$ cat config.mk
export PLATFORM = ihp-sg13g2
export DESIGN_NAME = bar_scene_sequencer
export DESIGN_NICKNAME = d
export VERILOG_FILES = /design/src/rtl/game_gfx_pkg.sv /design/src/rtl/gp_cmd_issuer.sv /design/src/rtl/bar_scene_sequencer.sv
export SDC_FILE = /design/constraint.sdc
export NUM_CORES = 1
export LEC_CHECK = 0
export BUFFER_PORTS_ARGS = -buffer_cell sg13g2_buf_2
export CORE_ASPECT_RATIO = 0.5
export CORE_MARGIN = 24
export CORE_UTILIZATION = 55
export CTS_CLUSTER_SIZE = 7
export DETAILED_ROUTE_END_ITERATION = 7
export GPL_TIMING_DRIVEN = 0
export PLACE_DENSITY = 0.85
export SYNTH_ARGS = -nofsm -noshare
export SYNTH_HDL_FRONTEND = slang
export SYNTH_SLANG_ARGS = --single-unit
$ cat constraint.sdc
create_clock -name clk -period 3.2 [get_ports clk]
set_input_delay 0.64 -clock clk [delete_from_list [all_inputs] [get_ports clk]]
set_output_delay 0.64 -clock clk [all_outputs]
set_load 0.02 [all_outputs]
$ cat src/rtl/game_gfx_pkg.sv
// game_gfx_pkg: shared opcodes, default geometry and state encodings for the scene sequencer
package game_gfx_pkg;
    localparam logic OP_FILL     = 1'b1;
    localparam int   DEF_H_RES   = 640;
    localparam int   DEF_V_RES   = 480;
    localparam int   DEF_X_W     = 10;
    localparam int   DEF_Y_W     = 9;
    localparam int   DEF_COLOR_W = 12;
    typedef enum logic [2:0] {
        ST_SPLASH = 3'd0,
        ST_CLEAR  = 3'd1,
        ST_IDLE   = 3'd2,
        ST_ERASE  = 3'd3,
        ST_PAINT  = 3'd4
    } scene_state_t;
    typedef enum logic [1:0] {
        CMD_IDLE  = 2'd0,
        CMD_ISSUE = 2'd1,
        CMD_DRAIN = 2'd2
    } cmd_state_t;
endpackage

$ cat src/rtl/gp_cmd_issuer.sv
// gp_cmd_issuer: registers one rectangle command and runs the en/finish handshake with the graphics processor
module gp_cmd_issuer
    import game_gfx_pkg::*;
#(
    parameter int X_W     = DEF_X_W,
    parameter int Y_W     = DEF_Y_W,
    parameter int COLOR_W = DEF_COLOR_W
)(
    input  logic               clk,
    input  logic               rst,
    input  logic               req,
    input  logic               opcode,
    input  logic [X_W-1:0]     tl_x,
    input  logic [Y_W-1:0]     tl_y,
    input  logic [X_W-1:0]     br_x,
    input  logic [Y_W-1:0]     br_y,
    input  logic [COLOR_W-1:0] arg,
    input  logic               gp_finish,
    output logic               ack,
    output logic               gp_en,
    output logic               gp_opcode,
    output logic [X_W-1:0]     gp_tl_x,
    output logic [Y_W-1:0]     gp_tl_y,
    output logic [X_W-1:0]     gp_br_x,
    output logic [Y_W-1:0]     gp_br_y,
    output logic [COLOR_W-1:0] gp_arg
);
    cmd_state_t state;
    // req is still high in the ack cycle, so ack blocks a duplicate launch
    always_ff @(posedge clk) begin
        if (rst) begin
            state     <= CMD_IDLE;
            ack       <= 1'b0;
            gp_en     <= 1'b0;
            gp_opcode <= 1'b0;
            gp_tl_x   <= '0;
            gp_tl_y   <= '0;
            gp_br_x   <= '0;
            gp_br_y   <= '0;
            gp_arg    <= '0;
        end else begin
            ack <= 1'b0;
            case (state)
                CMD_IDLE: if (req && !ack && !gp_finish) begin
                    gp_opcode <= opcode;
                    gp_tl_x   <= tl_x;
                    gp_tl_y   <= tl_y;
                    gp_br_x   <= br_x;
                    gp_br_y   <= br_y;
                    gp_arg    <= arg;
                    gp_en     <= 1'b1;
                    state     <= CMD_ISSUE;
                end
                CMD_ISSUE: if (gp_finish) begin
                    gp_en <= 1'b0;
                    state <= CMD_DRAIN;
                end
                CMD_DRAIN: if (!gp_finish) begin
                    ack   <= 1'b1;
                    state <= CMD_IDLE;
                end
                default: state <= CMD_IDLE;
            endcase
        end
    end
endmodule

$ cat src/rtl/bar_scene_sequencer.sv
// bar_scene_sequencer: splash, full-screen clear, then per-tick erase/paint of NUM_CH level bars
module bar_scene_sequencer
    import game_gfx_pkg::*;
#(
    parameter int H_RES   = DEF_H_RES,
    parameter int V_RES   = DEF_V_RES,
    parameter int X_W     = DEF_X_W,
    parameter int Y_W     = DEF_Y_W,
    parameter int COLOR_W = DEF_COLOR_W,
    parameter int NUM_CH  = 8,
    parameter int GAP     = 4
)(
    input  logic                  clk,
    input  logic                  rst,
    input  logic                  start,
    input  logic                  repaint_tick,
    input  logic [NUM_CH*Y_W-1:0] levels,
    input  logic [COLOR_W-1:0]    bg_color,
    input  logic [COLOR_W-1:0]    fg_color,
    input  logic                  gp_finish,
    output logic                  gp_en,
    output logic                  gp_opcode,
    output logic [X_W-1:0]        gp_tl_x,
    output logic [Y_W-1:0]        gp_tl_y,
    output logic [X_W-1:0]        gp_br_x,
    output logic [Y_W-1:0]        gp_br_y,
    output logic [COLOR_W-1:0]    gp_arg,
    output logic                  busy,
    output logic                  frame_done,
    output logic                  overrun
);
    localparam int LANE_W = H_RES / NUM_CH;
    scene_state_t state;
    logic [3:0] ch;
    logic [NUM_CH*Y_W-1:0] snap;
    logic [Y_W-1:0] lvl, lvl_c, cmd_tl_y;
    logic [X_W+3:0] x0;
    logic [X_W-1:0] cmd_tl_x, cmd_br_x;
    logic [COLOR_W-1:0] cmd_arg;
    logic req, ack, skip, last;
    always_comb begin
        lvl      = snap[ch*Y_W +: Y_W];
        lvl_c    = (lvl >= Y_W'(V_RES)) ? Y_W'(V_RES) : lvl;
        x0       = (X_W+4)'(ch) * (X_W+4)'(LANE_W);
        skip     = (state == ST_PAINT) && (lvl == '0);
        req      = (state == ST_CLEAR) || (state == ST_ERASE) || ((state == ST_PAINT) && !skip);
        last     = ch == 4'(NUM_CH - 1);
        cmd_tl_x = (state == ST_CLEAR) ? '0 : X_W'(x0);
        cmd_br_x = (state == ST_CLEAR) ? X_W'(H_RES - 1) : X_W'(x0 + (X_W+4)'(LANE_W - GAP - 1));
        cmd_tl_y = (state == ST_PAINT) ? Y_W'(V_RES) - lvl_c : '0;
        cmd_arg  = (state == ST_PAINT) ? fg_color : bg_color;
    end
    always_ff @(posedge clk) begin
        if (rst) begin
            state      <= ST_SPLASH;
            ch         <= '0;
            snap       <= '0;
            busy       <= 1'b0;
            frame_done <= 1'b0;
            overrun    <= 1'b0;
        end else begin
            frame_done <= 1'b0;
            overrun    <= repaint_tick && (state != ST_IDLE);
            case (state)
                ST_SPLASH: if (start) begin
                    state <= ST_CLEAR;
                    busy  <= 1'b1;
                end
                ST_CLEAR: if (ack) begin
                    state      <= ST_IDLE;
                    busy       <= 1'b0;
                    frame_done <= 1'b1;
                end
                ST_IDLE: if (repaint_tick) begin
                    snap  <= levels;
                    ch    <= '0;
                    state <= ST_ERASE;
                    busy  <= 1'b1;
                end
                ST_ERASE: if (ack) state <= ST_PAINT;
                ST_PAINT: if (skip || ack) begin
                    state      <= last ? ST_IDLE : ST_ERASE;
                    busy       <= !last;
                    frame_done <= last;
                    ch         <= last ? ch : ch + 4'd1;
                end
                default: state <= ST_SPLASH;
            endcase
        end
    end
    gp_cmd_issuer #(.X_W(X_W), .Y_W(Y_W), .COLOR_W(COLOR_W)) u_issuer (
        .clk       (clk),
        .rst       (rst),
        .req       (req),
        .opcode    (OP_FILL),
        .tl_x      (cmd_tl_x),
        .tl_y      (cmd_tl_y),
        .br_x      (cmd_br_x),
        .br_y      (Y_W'(V_RES - 1)),
        .arg       (cmd_arg),
        .gp_finish (gp_finish),
        .ack       (ack),
        .gp_en     (gp_en),
        .gp_opcode (gp_opcode),
        .gp_tl_x   (gp_tl_x),
        .gp_tl_y   (gp_tl_y),
        .gp_br_x   (gp_br_x),
        .gp_br_y   (gp_br_y),
        .gp_arg    (gp_arg)
    );
endmodule

## Word level (Yosys, flattened, before mapping)

Cells that the tools add are included.

- Input port bits: 101
- Output and inout bits: 55
- Word-level logic and storage cells: 98
- Bits in registers: 129

- Shift operators: 1
- Bitwise operators: 1
- Reduce and logical (&&, ||, !) cells: 26
- Add/sub/neg operators: 3
- Multipliers: 2
- Equality and inequality tests: 17
- Mux-type cells: 32
- Magnitude comparators: 1

Operators with widths:

| kind | count |
|---|---|
| $shiftx 72x9->9 | 1 |
| $mux 10 | 2 |
| $mux 9 | 2 |
| $mux 3 | 5 |
| $pmux 3 s5 | 1 |
| $mux 12 | 1 |
| $mux 4 | 3 |
| $add 10x7->10 const B | 1 |
| $mux 1 | 10 |
| $ne 2x2->1 const B | 5 |
| $reduce_and 5->1 | 2 |
| $ge 9x9->1 const B | 1 |
| $logic_not 9->1 | 1 |
| $sub 9x9->9 const A | 1 |
| $mul 4x4->8 const B | 1 |
| $ne 2x1->1 const B | 4 |
| $pmux 4 s2 | 1 |
| $eq 3x2->1 const B | 2 |
| $mul 4x3->6 const B | 1 |
| $mux 2 | 3 |
| $pmux 2 s3 | 1 |
| $reduce_and 3->1 | 2 |
| $logic_and 1x1->1 | 5 |
| $add 4x1->4 const B | 1 |
| other kinds (18) | 26 |

## Depth between registers and ports, before layout

Gate-level depths: netlist of the first run.

- Word-level depth: 11
- Mapped depth: 12
- Gate-level depth less buffers: 7

## Modules after synthesis

A second synthesis of the first run with hierarchy kept.

- Cells, all modules: 763
- Area, all modules: 13,609.7 um^2

By module, submodules not included:

| module | sequential area each (um^2) | area each (um^2) | cells an instance | instances |
|---|---|---|---|---|
| bar_scene_sequencer | 4,017.1 | 8,558.4 | 521 | 1 |
| gp_cmd_issuer | 2,694.4 | 5,051.3 | 242 | 1 |

## Least setup slack after synthesis of the first run

No wires, ideal clock.

- Kind: reg2reg
- Start point: reg ch[1]
- End point: reg u_issuer.gp_arg[6]
- Period minus slack after synthesis: 1,538 ps
- Library setup time: 131 ps
- Path slack: 1,662 ps
- Path buffers: 4
- Cell stages (with the launch flop): 12
- Arrival: 1,407 ps
- Data required time: 3,069 ps
- Path through: dfrbpq_1 -> buf_16 -> buf_16 -> mux4_1 -> mux2_1 -> o21ai_1 -> and4_2 -> a221oi_1 -> buf_4 -> buf_8 -> nor2_1 -> nor3_2

- Longest elaborated chain between the ends: 10

Ends and longest elaborated chain:

| item | line | source |
|---|---|---|
| from (decl) | bar_scene_sequencer.sv:34 | `logic [3:0] ch;` |
| from (signal assigned) | bar_scene_sequencer.sv:85 | `ch <= last ? ch : ch + 4'd1;` |
| $mul 4x4->8 | bar_scene_sequencer.sv:42 | `lvl = snap[ch*Y_W +: Y_W];` |
| $shiftx 72x9->9 | bar_scene_sequencer.sv:42 |  |
| $logic_not 9->1 | bar_scene_sequencer.sv:45 | `skip = (state == ST_PAINT) && (lvl == '0);` |
| $logic_and 1x1->1 | bar_scene_sequencer.sv:45 |  |
| $logic_not 1->1 | bar_scene_sequencer.sv:46 | `req = (state == ST_CLEAR) \|\| (state == ST_ERASE) \|\| ((state == ST_PAINT) && !skip);` |
| $logic_and 1x1->1 | bar_scene_sequencer.sv:46 |  |
| $logic_or 1x1->1 | bar_scene_sequencer.sv:46 |  |
| $logic_and 1x1->1 (2 in series) | gp_cmd_issuer.sv:44 | `CMD_IDLE: if (req && !ack && !gp_finish) begin` |
| $reduce_and 2->1 (no line) | - |  |
| to (signal assigned) | gp_cmd_issuer.sv:50 | `gp_arg <= arg;` |
| to (decl) | gp_cmd_issuer.sv:26 | `output logic [COLOR_W-1:0] gp_arg` |

No other way between the ends.
A chain may end at the register's enable or synchronous reset.

## Final worst setup path of the first run

- Start point: reg ch[2]
- End point: reg u_issuer.gp_arg[10]

Same word-level chain as after synthesis.

==> results of run 1 <==
[sequential cells by signal, indices dropped and copies added, names as in the netlist]
signal,flops
state,3
busy,1
u_issuer.gp_br_x,8
u_issuer.gp_tl_x,6
frame_done,1
u_issuer.gp_tl_y,9
ch,4
u_issuer.ack,1
u_issuer.gp_en,1
snap,72
u_issuer.gp_arg,12
u_issuer.state,2
overrun,1
[final cells by class]
class	count	area (um^2)	area share, %
buffer	76	909	5.65
sequential	121	5930	36.8
multi-input combinational	484	5020	31.2
tie	126	914	5.68
clock buffer	49	1500	9.34
clock inverter	7	38.1	0.237
inverter	10	61.7	0.383
timing repair buffer	201	1730	10.7
[metrics by stage]
stage	power [W]	worst slack [ns]	utilization [%]
floorplan	0.00220	1.66	-
global placement	0.00228	1.39	69.4
detailed placement	0.00229	0.760	71.3
CTS	0.00437	0.714	78.8
global route	0.00448	0.508	78.8
finish	0.00438	0.691	78.8
[cell usage in the layout (no fill, tap or decap), types with 3 or more instances in the layout]
| cell | count |
|---|---|
| buf_2 | 154 |
| and2_1 | 3 |
| nand2_1 | 178 |
| tiehi | 121 |
| xor2_1 | 5 |
| dfrbpq_1 | 121 |
| a21oi_2 | 7 |
| a22oi_1 | 4 |
| tielo | 5 |
| or2_1 | 3 |
| nand4_1 | 7 |
| buf_4 | 6 |
| mux4_1 | 18 |
| xnor2_1 | 4 |
| nor3_1 | 6 |
| a21oi_1 | 85 |
| buf_8 | 40 |
| nor3_2 | 14 |
| inv_1 | 15 |
| or4_1 | 4 |
| nor4_1 | 5 |
| a21o_1 | 4 |
| nor2_2 | 4 |
| nor2b_1 | 5 |
| o21ai_1 | 25 |
| buf_16 | 21 |
| nand3_1 | 25 |
| nand2b_1 | 5 |
| mux2_1 | 20 |
| buf_1 | 105 |
| nor2_1 | 37 |
| and3_1 | 3 |
| nand2_2 | 8 |
[layer usage]
| layer | vias to the layer above | global-route usage [%] | routed length, um |
|---|---|---|---|
| Metal1 | 3081 | - | - |
| Metal2 | 2924 | 27.5 | 16500 |
| Metal3 | 326 | 16.4 | 13400 |
| Metal4 | 17 | 0.685 | 2150 |
| Metal5 | - | 0.274 | 284 |
[path summary, 6_finish.rpt]
kind                       startpoint             endpoint  slack (ns)  depth (start not counted)
setup / recovery                ch[2]  u_issuer.gp_arg[10]        0.69                         13
hold / removal    u_issuer.gp_tl_x[7]  u_issuer.gp_tl_x[7]        0.29                          2
setup reg to reg                ch[2]  u_issuer.gp_arg[10]        0.69                         13
hold reg to reg   u_issuer.gp_tl_x[7]  u_issuer.gp_tl_x[7]        0.29                          2
[power by group through the flow]
| stage | combinational (W) | sequential (W) | clock (W) |
|---|---|---|---|
| global placement | 0.000181 | 0.00210 | 0 |
| global route | 0.000218 | 0.00208 | 0.00218 |
| CTS | 0.000196 | 0.00208 | 0.00209 |
| finish | 0.000201 | 0.00208 | 0.00209 |
| floorplan | 0.0000916 | 0.00211 | 0 |
| detailed placement | 0.000194 | 0.00210 | 0 |
[logic make-up after synthesis]
logic type                count (synthesis)
and+or+nand+nor                         311
muxes                                    38
other                                     2
AOI/OAI and AO/OA                       126
xor gates and xnor gates                  9
DFF                                     121
buffers and inverters                    86
[critical path: stages (launching register included)]
cell	delay, ns
dfrbpq_1	0.21
buf_16	0.09
buf_16	0.06
buf_1	0.29
mux4_1	0.36
mux2_1	0.17
o21ai_1	0.16
nand4_1	0.20
o21ai_1	0.16
buf_4	0.17
buf_8	0.09
buf_1	0.21
nor2_1	0.12
nor3_2	0.08
==> results by group, run 1 <==
Finish
  • Fillers: 800
  • Fin area: between 0.015 and 0.02 mm^2
  • P&R area growth vs syn: 35.0%
  • Diodes inserted: 0
  • Final nets: approximately 1.2k
  • Fraction of layout cells with a size suffix above 1: about a quarter
  • Post-Layout Cell Count: 1074

Clock network
  • Clock buffer depth: 3
  • Clock-pin slew on the worst setup and hold paths: 0.03 ns
  • Hold-fix buffers, CTS: 0
  • H-tree depth: 5
  • Post-CTS Setup Inserts: 0
  • Root buf cell: buf_8
  • CTS resizes: 0
  • Inserted Clock Buffers: roughly 50
  • CTS tree: built
  • Worst-skew pair later-pin latency: about 0.36 ns
  • # clock sinks: 121

Power and ir drop
  • Total internal power: around 0.0036 W
  • Seq pwr share: about 48%
  • Switching pwr: approximately 0.00073 W
  • Clock Power Share: 47.9%
  • Switching share of power: between 15 and 20%
  • Leakage dissipation: between 300 and 400 nW
  • Peak supply drop: 4.44 mV
  • PD cells: between 200 and 300 mW/mm^2
  • Combinational Power Share: about 4.6%

Critical path
  • Crit path kind: flop to flop
  • Crit-path max FO: 8
  • Critical Path End Type: flop
  • WP data arrival: roughly 2.7 ns
  • CP Launch Type: flop
  • Worst EP required: around 3.4 ns

Synthesis
  • Post-Syn Area: ~0.012 mm^2
  • Ys Warns: 1
  • XOR/XNOR Fraction of Synth Area: 1.10%
  • Mux cell area share after synthesis: around 8.8%
  • Largest family of logic cells by synthesized area: simple AND/OR/NAND/NOR gates
  • Most numerous cell in the Yosys netlist: nand2_1
  • Top cell type by total area after synthesis: dfrbpq_1
  • Top cells by area, synth: dfrbpq_1 50%, nand2_1 11%, a21oi_1 6.5%, mux4_1 5.7%, buf_1 3.2%
  • Synth Instances: 693
  • Top cells by count, synth: 178 x nand2_1, 121 x dfrbpq_1, 85 x a21oi_1
  • Simple-Gate Fraction of Synth Area: approximately 22%
  • Yosys top cell area share: 49.7%
  • Register area share after synthesis: about half
  • Syn Area/Cell: 17.2 um^2
  • Synth Register Bits: roughly 120
  • Compound-gate portion of the synthesized area: 10.1%
  • Top FF cell, synth: dfrbpq_1
  • Yosys cell types: 40

Floorplanning
  • Die Span X: ~260 um
  • Ports: ~160
  • Initial Utilization: approximately three fifths
  • Tapcell count: 0
  • Vert. Die Dim: 152 um
  • Rows: 26
  • Full die area: slightly below 0.04 mm^2
  • Core area: 0.0204 mm^2

Run status
  • Outcome: finished with violations
  • Failing checks: max-fanout violations

STA
  • Slew Viols, Final: 0
  • Fmax: roughly 400 MHz
  • Total negative setup slack: 0 ns
  • # setup viols final: 0
  • Clk_skew: between 0.007 and 0.008 ns
  • Slew margin rel.: between 80% and 90%
  • Worst Tran Pin Value: around 0.41 ns
  • Final Hold Viols: 0
  • Min cycle time layout: between 2 and 3 ns
  • Max-fanout violation count: 1
  • Min Hold Slack: around 0.29 ns
  • Tcrit/Tclk final: around four fifths
  • RSZ-0062 raised after global routing: no

Placement
  • Cell total after placement: about 1.0k
  • DPL Wire Length: about 25 mm
  • Post-detailed-placement cell area: ~0.015 mm^2
  • IO buf count: about 150
  • GP Congestion: about 0.55

Global routing
  • Number of global-route vias before repair: 6357
  • Global-route wire length before repair: ~48 mm
  • Initial antenna violation count: 0
  • All-Layer GR Usage: a little over a tenth
  • Grt ovf: 0
  • Largest net degree at the start of global routing: 17

Route
  • Total Wirelength: about 32 mm
  • DR vias: approximately 6.3k
  • Iter 0 DRT Violations: 493
  • Pre-antenna DRT Iters: 5
  • WL/cell: approximately 30 um
  • DR vias/cell: around 6
  • Drt drc: 0
  • Final ANT Viol Nets: 0

Hold path
  • Hold Crit Class: flop to flop

Job
  • Max cap viols: 0
No activity file was read; power rests on OpenSTA's default activity.
==> run 2: changes to the inputs <==
==> constraint.sdc (replaced) <==
create_clock -name clk -period 2.48 [get_ports clk]
set_input_delay 0.496 -clock clk [delete_from_list [all_inputs] [get_ports clk]]
set_output_delay 0.496 -clock clk [all_outputs]
set_load 0.02 [all_outputs]
==> run 2 against run 1 <==
  * The flow still finishes with violations (max-fanout violations)
  * Sequential share of layout area hardly changed
  * Largest power group unchanged
  * Core utilization grew 0.062 points
  * Flip-flop and latch count unchanged
  * Clock skew increased by 0.00088 ns
==> results by group, run 2 (same netlist as run 1, synthesis figures left out) <==
Clock network
  • Clock buffer depth: 3
  • CTS tree: built
  • Inserted Clock Buffers: ~50
  • Clock-pin slew on the worst setup and hold paths: about 0.030 ns
  • Worst-skew pair later-pin latency: roughly 0.37 ns
  • # clock sinks: 121
  • H-tree depth: 5
  • Root buf cell: buf_8
  • Post-CTS Setup Inserts: 0

STA
  • Tcrit/Tclk final: around 93%
  • Slew margin rel.: between 80% and 90%
  • Max-fanout violation count: 1
  • Min Hold Slack: 0.288 ns
  • Slew Viols, Final: 0
  • Total negative setup slack: 0 ns
  • # setup viols final: 0
  • Fmax: around 430 MHz
  • RSZ-0062 raised after global routing: no
  • Worst Tran Pin Value: about 0.29 ns
  • Final Hold Viols: 0
  • Min cycle time layout: between 2 and 2.5 ns
  • Clk_skew: approximately 0.0082 ns

Global routing
  • Global-route wire length before repair: between 40 and 50 mm
  • Number of global-route vias before repair: 6354
  • GRT Metal3 Usage: between 10% and 20%
  • Grt ovf: 0
  • All-Layer GR Usage: between 10% and 20%
  • Initial antenna violation count: 0
  • Largest net degree at the start of global routing: 17
  • Metal4 usage: less than 1%
  • GRT Metal2 Usage: around 28%
  • Grt peak-use layer: Metal2

Critical path
  • Worst EP required: 2.71 ns
  • Reg-to-reg startpoint: ch[2]
  • R2r setup slk: about 0.16 ns
  • WP data arrival: about 2.6 ns
  • Capturing point of the worst reg2reg path: u_issuer.gp_arg[2]
  • Crit path kind: flop to flop
  • CP Launch Type: flop
  • CP Capture Point: u_issuer.gp_arg[2]
  • Cell depth of the worst flop-to-flop path: 13
  • Critical Path End Type: flop
  • Crit-path max FO: 8
  • Critical Path Start: ch[2]

Finish
  • Fillers: about 800
  • Commonest non-fill, non-tap cells in the layout: 178 x nand2_1, 161 x buf_2, 121 x dfrbpq_1, 121 x tiehi, 98 x buf_1
  • P&R area growth vs syn: 35.1%
  • Fraction of layout cells with a size suffix above 1: between 20 and 25%
  • Most common cell after layout, fill and taps aside: nand2_1
  • Diodes inserted: 0
  • Regs by FF count: snap x72, u_issuer.gp_arg x12, u_issuer.gp_tl_y x9
  • Most flops, register: snap
  • Max reg flops: 72
  • Final nets: between 1k and 1.5k

Run status
  • Outcome: finished with violations
  • Failing checks: max-fanout violations

Power and ir drop
  • PD cells: between 300 and 400 mW/mm^2
  • Final Power: 0.00565 W
  • Leakage dissipation: approximately 400 nW
  • Peak supply drop: between 5 and 6 mV

Job
  • Max cap viols: 0

Floorplanning
  • Initial Utilization: approximately three fifths
  • Vert. Die Dim: 152 um
  • Core area: 0.0204 mm^2
  • Ports: roughly 160
  • Tapcell count: 0
  • Full die area: just under 0.04 mm^2
  • Rows: 26
  • Die Span X: 256 um

Route
  • Iter 0 DRT Violations: between 400 and 500
  • Pre-antenna DRT Iters: 4
  • DR vias: 6387
  • WL/cell: around 30 um
  • DR vias/cell: just under 6
  • Final ANT Viol Nets: 0
  • Total Wirelength: about 33 mm
  • Drt drc: 0

Placement
  • DPL Wire Length: 24.9 mm
  • IO buf count: 149
  • GP Congestion: roughly 0.55

Hold path
  • Hold Crit Class: input port to flop
[run 2: changes by cell type in the layout (fill, tap and decap cells not counted)]
cell / before / now
buf_1: 105 / 98
buf_2: 154 / 161
[run 2: where the power goes]
group,internal (W),switching (W)
sequential,0.00268,0.00000831
clock,0.00192,0.000788
combinational,0.000108,0.000152
[run 2: cell type report]
class	instances	area, um^2	area share (%)
sequential	121	5930	36.8
multi-input combinational	484	5020	31.1
timing repair buffer	201	1740	10.8
clock buffer	49	1500	9.33
tie	126	914	5.68
buffer	76	909	5.64
inverter	10	61.7	0.383
clock inverter	7	38.1	0.236
[run 2: routing by layer]
metal / part of all wire (%) / wire [um] / vias up
Metal2: 51 / 16700 / 2958
Metal5: 0.52 / 168 / -
Metal1: - / - / 3077
Metal4: 6.5 / 2120 / 11
Metal3: 42 / 13600 / 341
[run 2: what timing repair did]
action / in CTS / in global routing
gates resized for setup: 1 / 6
pin swaps: 0 / 1
hold buffers: 0 / 0
setup endpoints to repair: 1 / 26
hold endpoints to repair: 0 / 0
[run 2: how the worst min path moves through the flow]
stage	slack [ns]	end	depth (start not counted)	startpoint
after global routing	0.27	u_issuer.state[0]	2	gp_finish
after detailed placement	0.29	u_issuer.gp_tl_y[5]	2	u_issuer.gp_tl_y[5]
after global placement	0.28	u_issuer.gp_br_x[8]	2	u_issuer.gp_br_x[8]
final	0.29	u_issuer.state[0]	2	gp_finish
after floorplan	0.28	snap[10]	2	snap[10]
after CTS	0.27	u_issuer.state[0]	2	gp_finish
[run 2: metrics by stage]
stage                     cell area (um^2)  cells  util (%)  worst slack (ns)
final                                16100   1074      78.9             0.161
after global routing                 16100   1074      78.9            0.0122
after CTS                            16100   1074      78.8           0.00899
after detailed placement             14600   1018      71.3            0.0400
after global placement               14200    966      69.4             0.737
after floorplan                      12800    817         -             0.942
[run 2: critical path, cell delays in order (launching register included)]
cell and delay (ns):
dfrbpq_1 0.21, buf_16 0.09, buf_16 0.06, buf_2 0.18
mux4_1 0.32, mux2_1 0.17, o21ai_1 0.16, nand4_1 0.20
o21ai_1 0.16, buf_4 0.17, buf_8 0.09, buf_1 0.19
nor2_1 0.11, nor3_2 0.08
==> run 3: changes to the inputs <==
--- a/config.mk
+++ b/config.mk
@@ -11,7 +11,7 @@
 export CORE_UTILIZATION = 55
 export CTS_CLUSTER_SIZE = 7
 export DETAILED_ROUTE_END_ITERATION = 7
-export GPL_TIMING_DRIVEN = 0
+export GPL_TIMING_DRIVEN = 1
 export PLACE_DENSITY = 0.85
 export SYNTH_ARGS = -nofsm -noshare
 export SYNTH_HDL_FRONTEND = slang
==> run 3 against run 2 <==
  * The run still ends with max-fanout violations unresolved
  * Cell count down 5.2%
  * Clock power about the same
  * Via count shrank 6.2%
  * Final area down 4.7%
  * Highest routed layer unchanged
  * Clock-buffer cell count unchanged
  * Clock skew shrank 0.0029 ns
  * Sequential power hardly changed
  * Die area unchanged
  * Non-clock buffer count shrank 56
  * First-iteration DRC count increased by 2.5%
==> results by group, run 3 (same netlist as run 1, synthesis figures left out) <==
Floorplanning
  • Core area: 0.0204 mm^2
  • Initial Utilization: 58.4%
  • Tapcell count: 0
  • Ports: approximately 160
  • Die Span X: about 260 um
  • Rows: 26
  • Vert. Die Dim: between 150 and 200 um
  • Full die area: slightly below 0.04 mm^2

Critical path
  • CP Launch Type: flop
  • Crit path kind: flop to flop
  • Crit-path max FO: 8
  • CP top delay family: buffers and inverters
  • R2r setup slk: 0.17 ns
  • Number of cells on the critical path: 10
  • WP data arrival: 2.54 ns
  • Cell depth of the worst flop-to-flop path: 10
  • Top cell by count, worst path: buf_1
  • Critical Path End Type: flop
  • Reg-to-reg startpoint: ch[1]
  • Capturing point of the worst reg2reg path: u_issuer.gp_tl_y[7]
  • Slowest CP cell: a221oi_1
  • CP Capture Point: u_issuer.gp_tl_y[7]
  • Critical-path cell list: buf_1 > buf_1 > buf_1 > nor3_1 > or3_1 > and3_1 > a221oi_1 > buf_1 > nand2_1 > o21ai_1
  • Worst EP required: approximately 2.7 ns
  • Critical Path Start: ch[1]
  • Worst Path Buf+Inv: 4
  • Max stage delay on crit path: ~0.44 ns

Route
  • DR vias/cell: 5.89
  • Metal2 Routed Length: 16.2 mm
  • Routed wl Metal4: 1.25 mm
  • Drt drc: 0
  • Total Wirelength: 29.1 mm
  • Final ANT Viol Nets: 0
  • Iter 0 DRT Violations: just under 500
  • DR vias: approximately 6.0k
  • Pre-antenna DRT Iters: 4
  • Metal3 wire len: 11.7 mm
  • WL/cell: 28.6 um

Clock network
  • CTS resizes: 0
  • H-tree depth: 5
  • Inserted Clock Buffers: between 40 and 50
  • Hold-fix buffers, CTS: 0
  • CTS tree: built
  • Clock buffer depth: 3
  • Clock-pin slew on the worst setup and hold paths: 0.02 ns
  • # clock sinks: between 100 and 150
  • Root buf cell: buf_8
  • Post-CTS Setup Inserts: 0
  • Worst-skew pair later-pin latency: around 0.37 ns

STA
  • Min cycle time layout: around 2.3 ns
  • Fmax: between 400 and 500 MHz
  • Tcrit/Tclk final: 93.3%
  • # setup viols final: 0
  • Final Hold Viols: 0
  • Slew Viols, Final: 0
  • Total negative setup slack: 0 ns
  • Slew margin rel.: between 70 and 80%
  • Clk_skew: about 0.0053 ns
  • Worst Tran Pin Value: about 0.54 ns
  • Max-fanout violation count: 1
  • Final WS setup: 0.167 ns
  • Min Hold Slack: slightly below 0.3 ns
  • RSZ-0062 raised after global routing: no

Global routing
  • Grt ovf: 0
  • Number of global-route vias before repair: approximately 6k
  • Global-route wire length before repair: roughly 44 mm
  • Initial antenna violation count: 0
  • Largest net degree at the start of global routing: 17
  • All-Layer GR Usage: approximately a tenth

Placement
  • Cell total after placement: 962
  • DPL Wire Length: about 22 mm
  • Pre-CTS setup slack: approximately 0.23 ns
  • IO buf count: 150
  • Post-detailed-placement cell area: approximately 0.014 mm^2
  • GP Congestion: 0.563

Hold path
  • Hold Crit Class: flop to flop

Run status
  • Failing checks: max-fanout violations
  • Outcome: finished with violations

Job
  • Max cap viols: 0

Finish
  • Most flops, register: snap
  • Fin area: 0.0154 mm^2
  • Max reg flops: 72
  • Fillers: about 860
  • Diodes inserted: 0
  • P&R area growth vs syn: 28.7%
  • Post-Layout Cell Count: a little over 1k
  • Final nets: ~1.1k
  • Regs by FF count: snap x72, u_issuer.gp_arg x12, u_issuer.gp_tl_y x9
  • Most common cell after layout, fill and taps aside: nand2_1
  • Fraction of layout cells with a size suffix above 1: 23.9%
  • Commonest non-fill, non-tap cells in the layout: 178 x nand2_1, 157 x buf_2, 121 x dfrbpq_1, 121 x tiehi, 85 x a21oi_1

Power and ir drop
  • Leakage dissipation: 427 nW
  • PD cells: ~370 mW/mm^2
  • Peak supply drop: 9.91 mV
run 3: cell types whose count changed in the layout (fill, tap and decap cells not counted):
cell and change:
buf_1 -35, buf_8 -7, buf_16 -5, buf_4 -5
buf_2 -4
run 3: final cells by class:
cell class / instances / area (um^2) / area share (%)
Sequential cell: 121 / 5930 / 38.6
Tie cell: 126 / 914 / 5.95
Clock buffer: 49 / 1500 / 9.79
Timing Repair Buffer: 221 / 1900 / 12.3
Multi-Input combinational cell: 484 / 5020 / 32.7
Clock inverter: 7 / 38.1 / 0.248
Inverter: 10 / 61.7 / 0.402
run 3: metrics by stage:
| step | total power (W) | utilization (%) |
|---|---|---|
| after floorplan | 0.00284 | - |
| after global placement | 0.00292 | 67.6 |
| after detailed placement | 0.00292 | 67.6 |
| after CTS | 0.00561 | 75.2 |
| after global routing | 0.00575 | 75.2 |
| final | 0.00561 | 75.2 |
run 3: worst min-delay path by stage:
stage          slack, ns  depth (start not counted)                  end                 from
4_1_cts             0.28                          3              overrun         repaint_tick
3_5_place_dp        0.29                          2  u_issuer.gp_tl_x[8]  u_issuer.gp_tl_x[8]
3_3_place_gp        0.28                          2  u_issuer.gp_tl_x[4]  u_issuer.gp_tl_x[4]
5_1_grt             0.28                          2         u_issuer.ack            gp_finish
6_report            0.29                          2  u_issuer.gp_tl_y[3]  u_issuer.gp_tl_y[3]
2_1_floorplan       0.28                          2             snap[10]             snap[10]
run 3: worst reg2reg max path: cells and delay by family, from the launching register on:
| family | cells | stage delay (ns) |
|---|---|---|
| compound gates | 2 | 0.54 |
| buf+inv | 4 | 0.92 |
| flops | 1 | 0.19 |
| simple gates | 4 | 0.54 |
run 3: power by group:
group / switching [W] / total [W] / internal (W)
Clock: 0.000785 / 0.00270 / 0.00192
Combinational: 0.000136 / 0.000224 / 0.0000884
Sequential: 0.0000110 / 0.00269 / 0.00268
Total: 0.000932 / 0.00561 / 0.00468
run 3: layer usage:
metal	track usage, %	vias up	part of all wire, %
Metal2	26.2	2792	56
Metal4	0.0995	2	4.3
Metal3	13.9	230	40
Metal5	0	-	0.0034
Metal1	-	2970	-
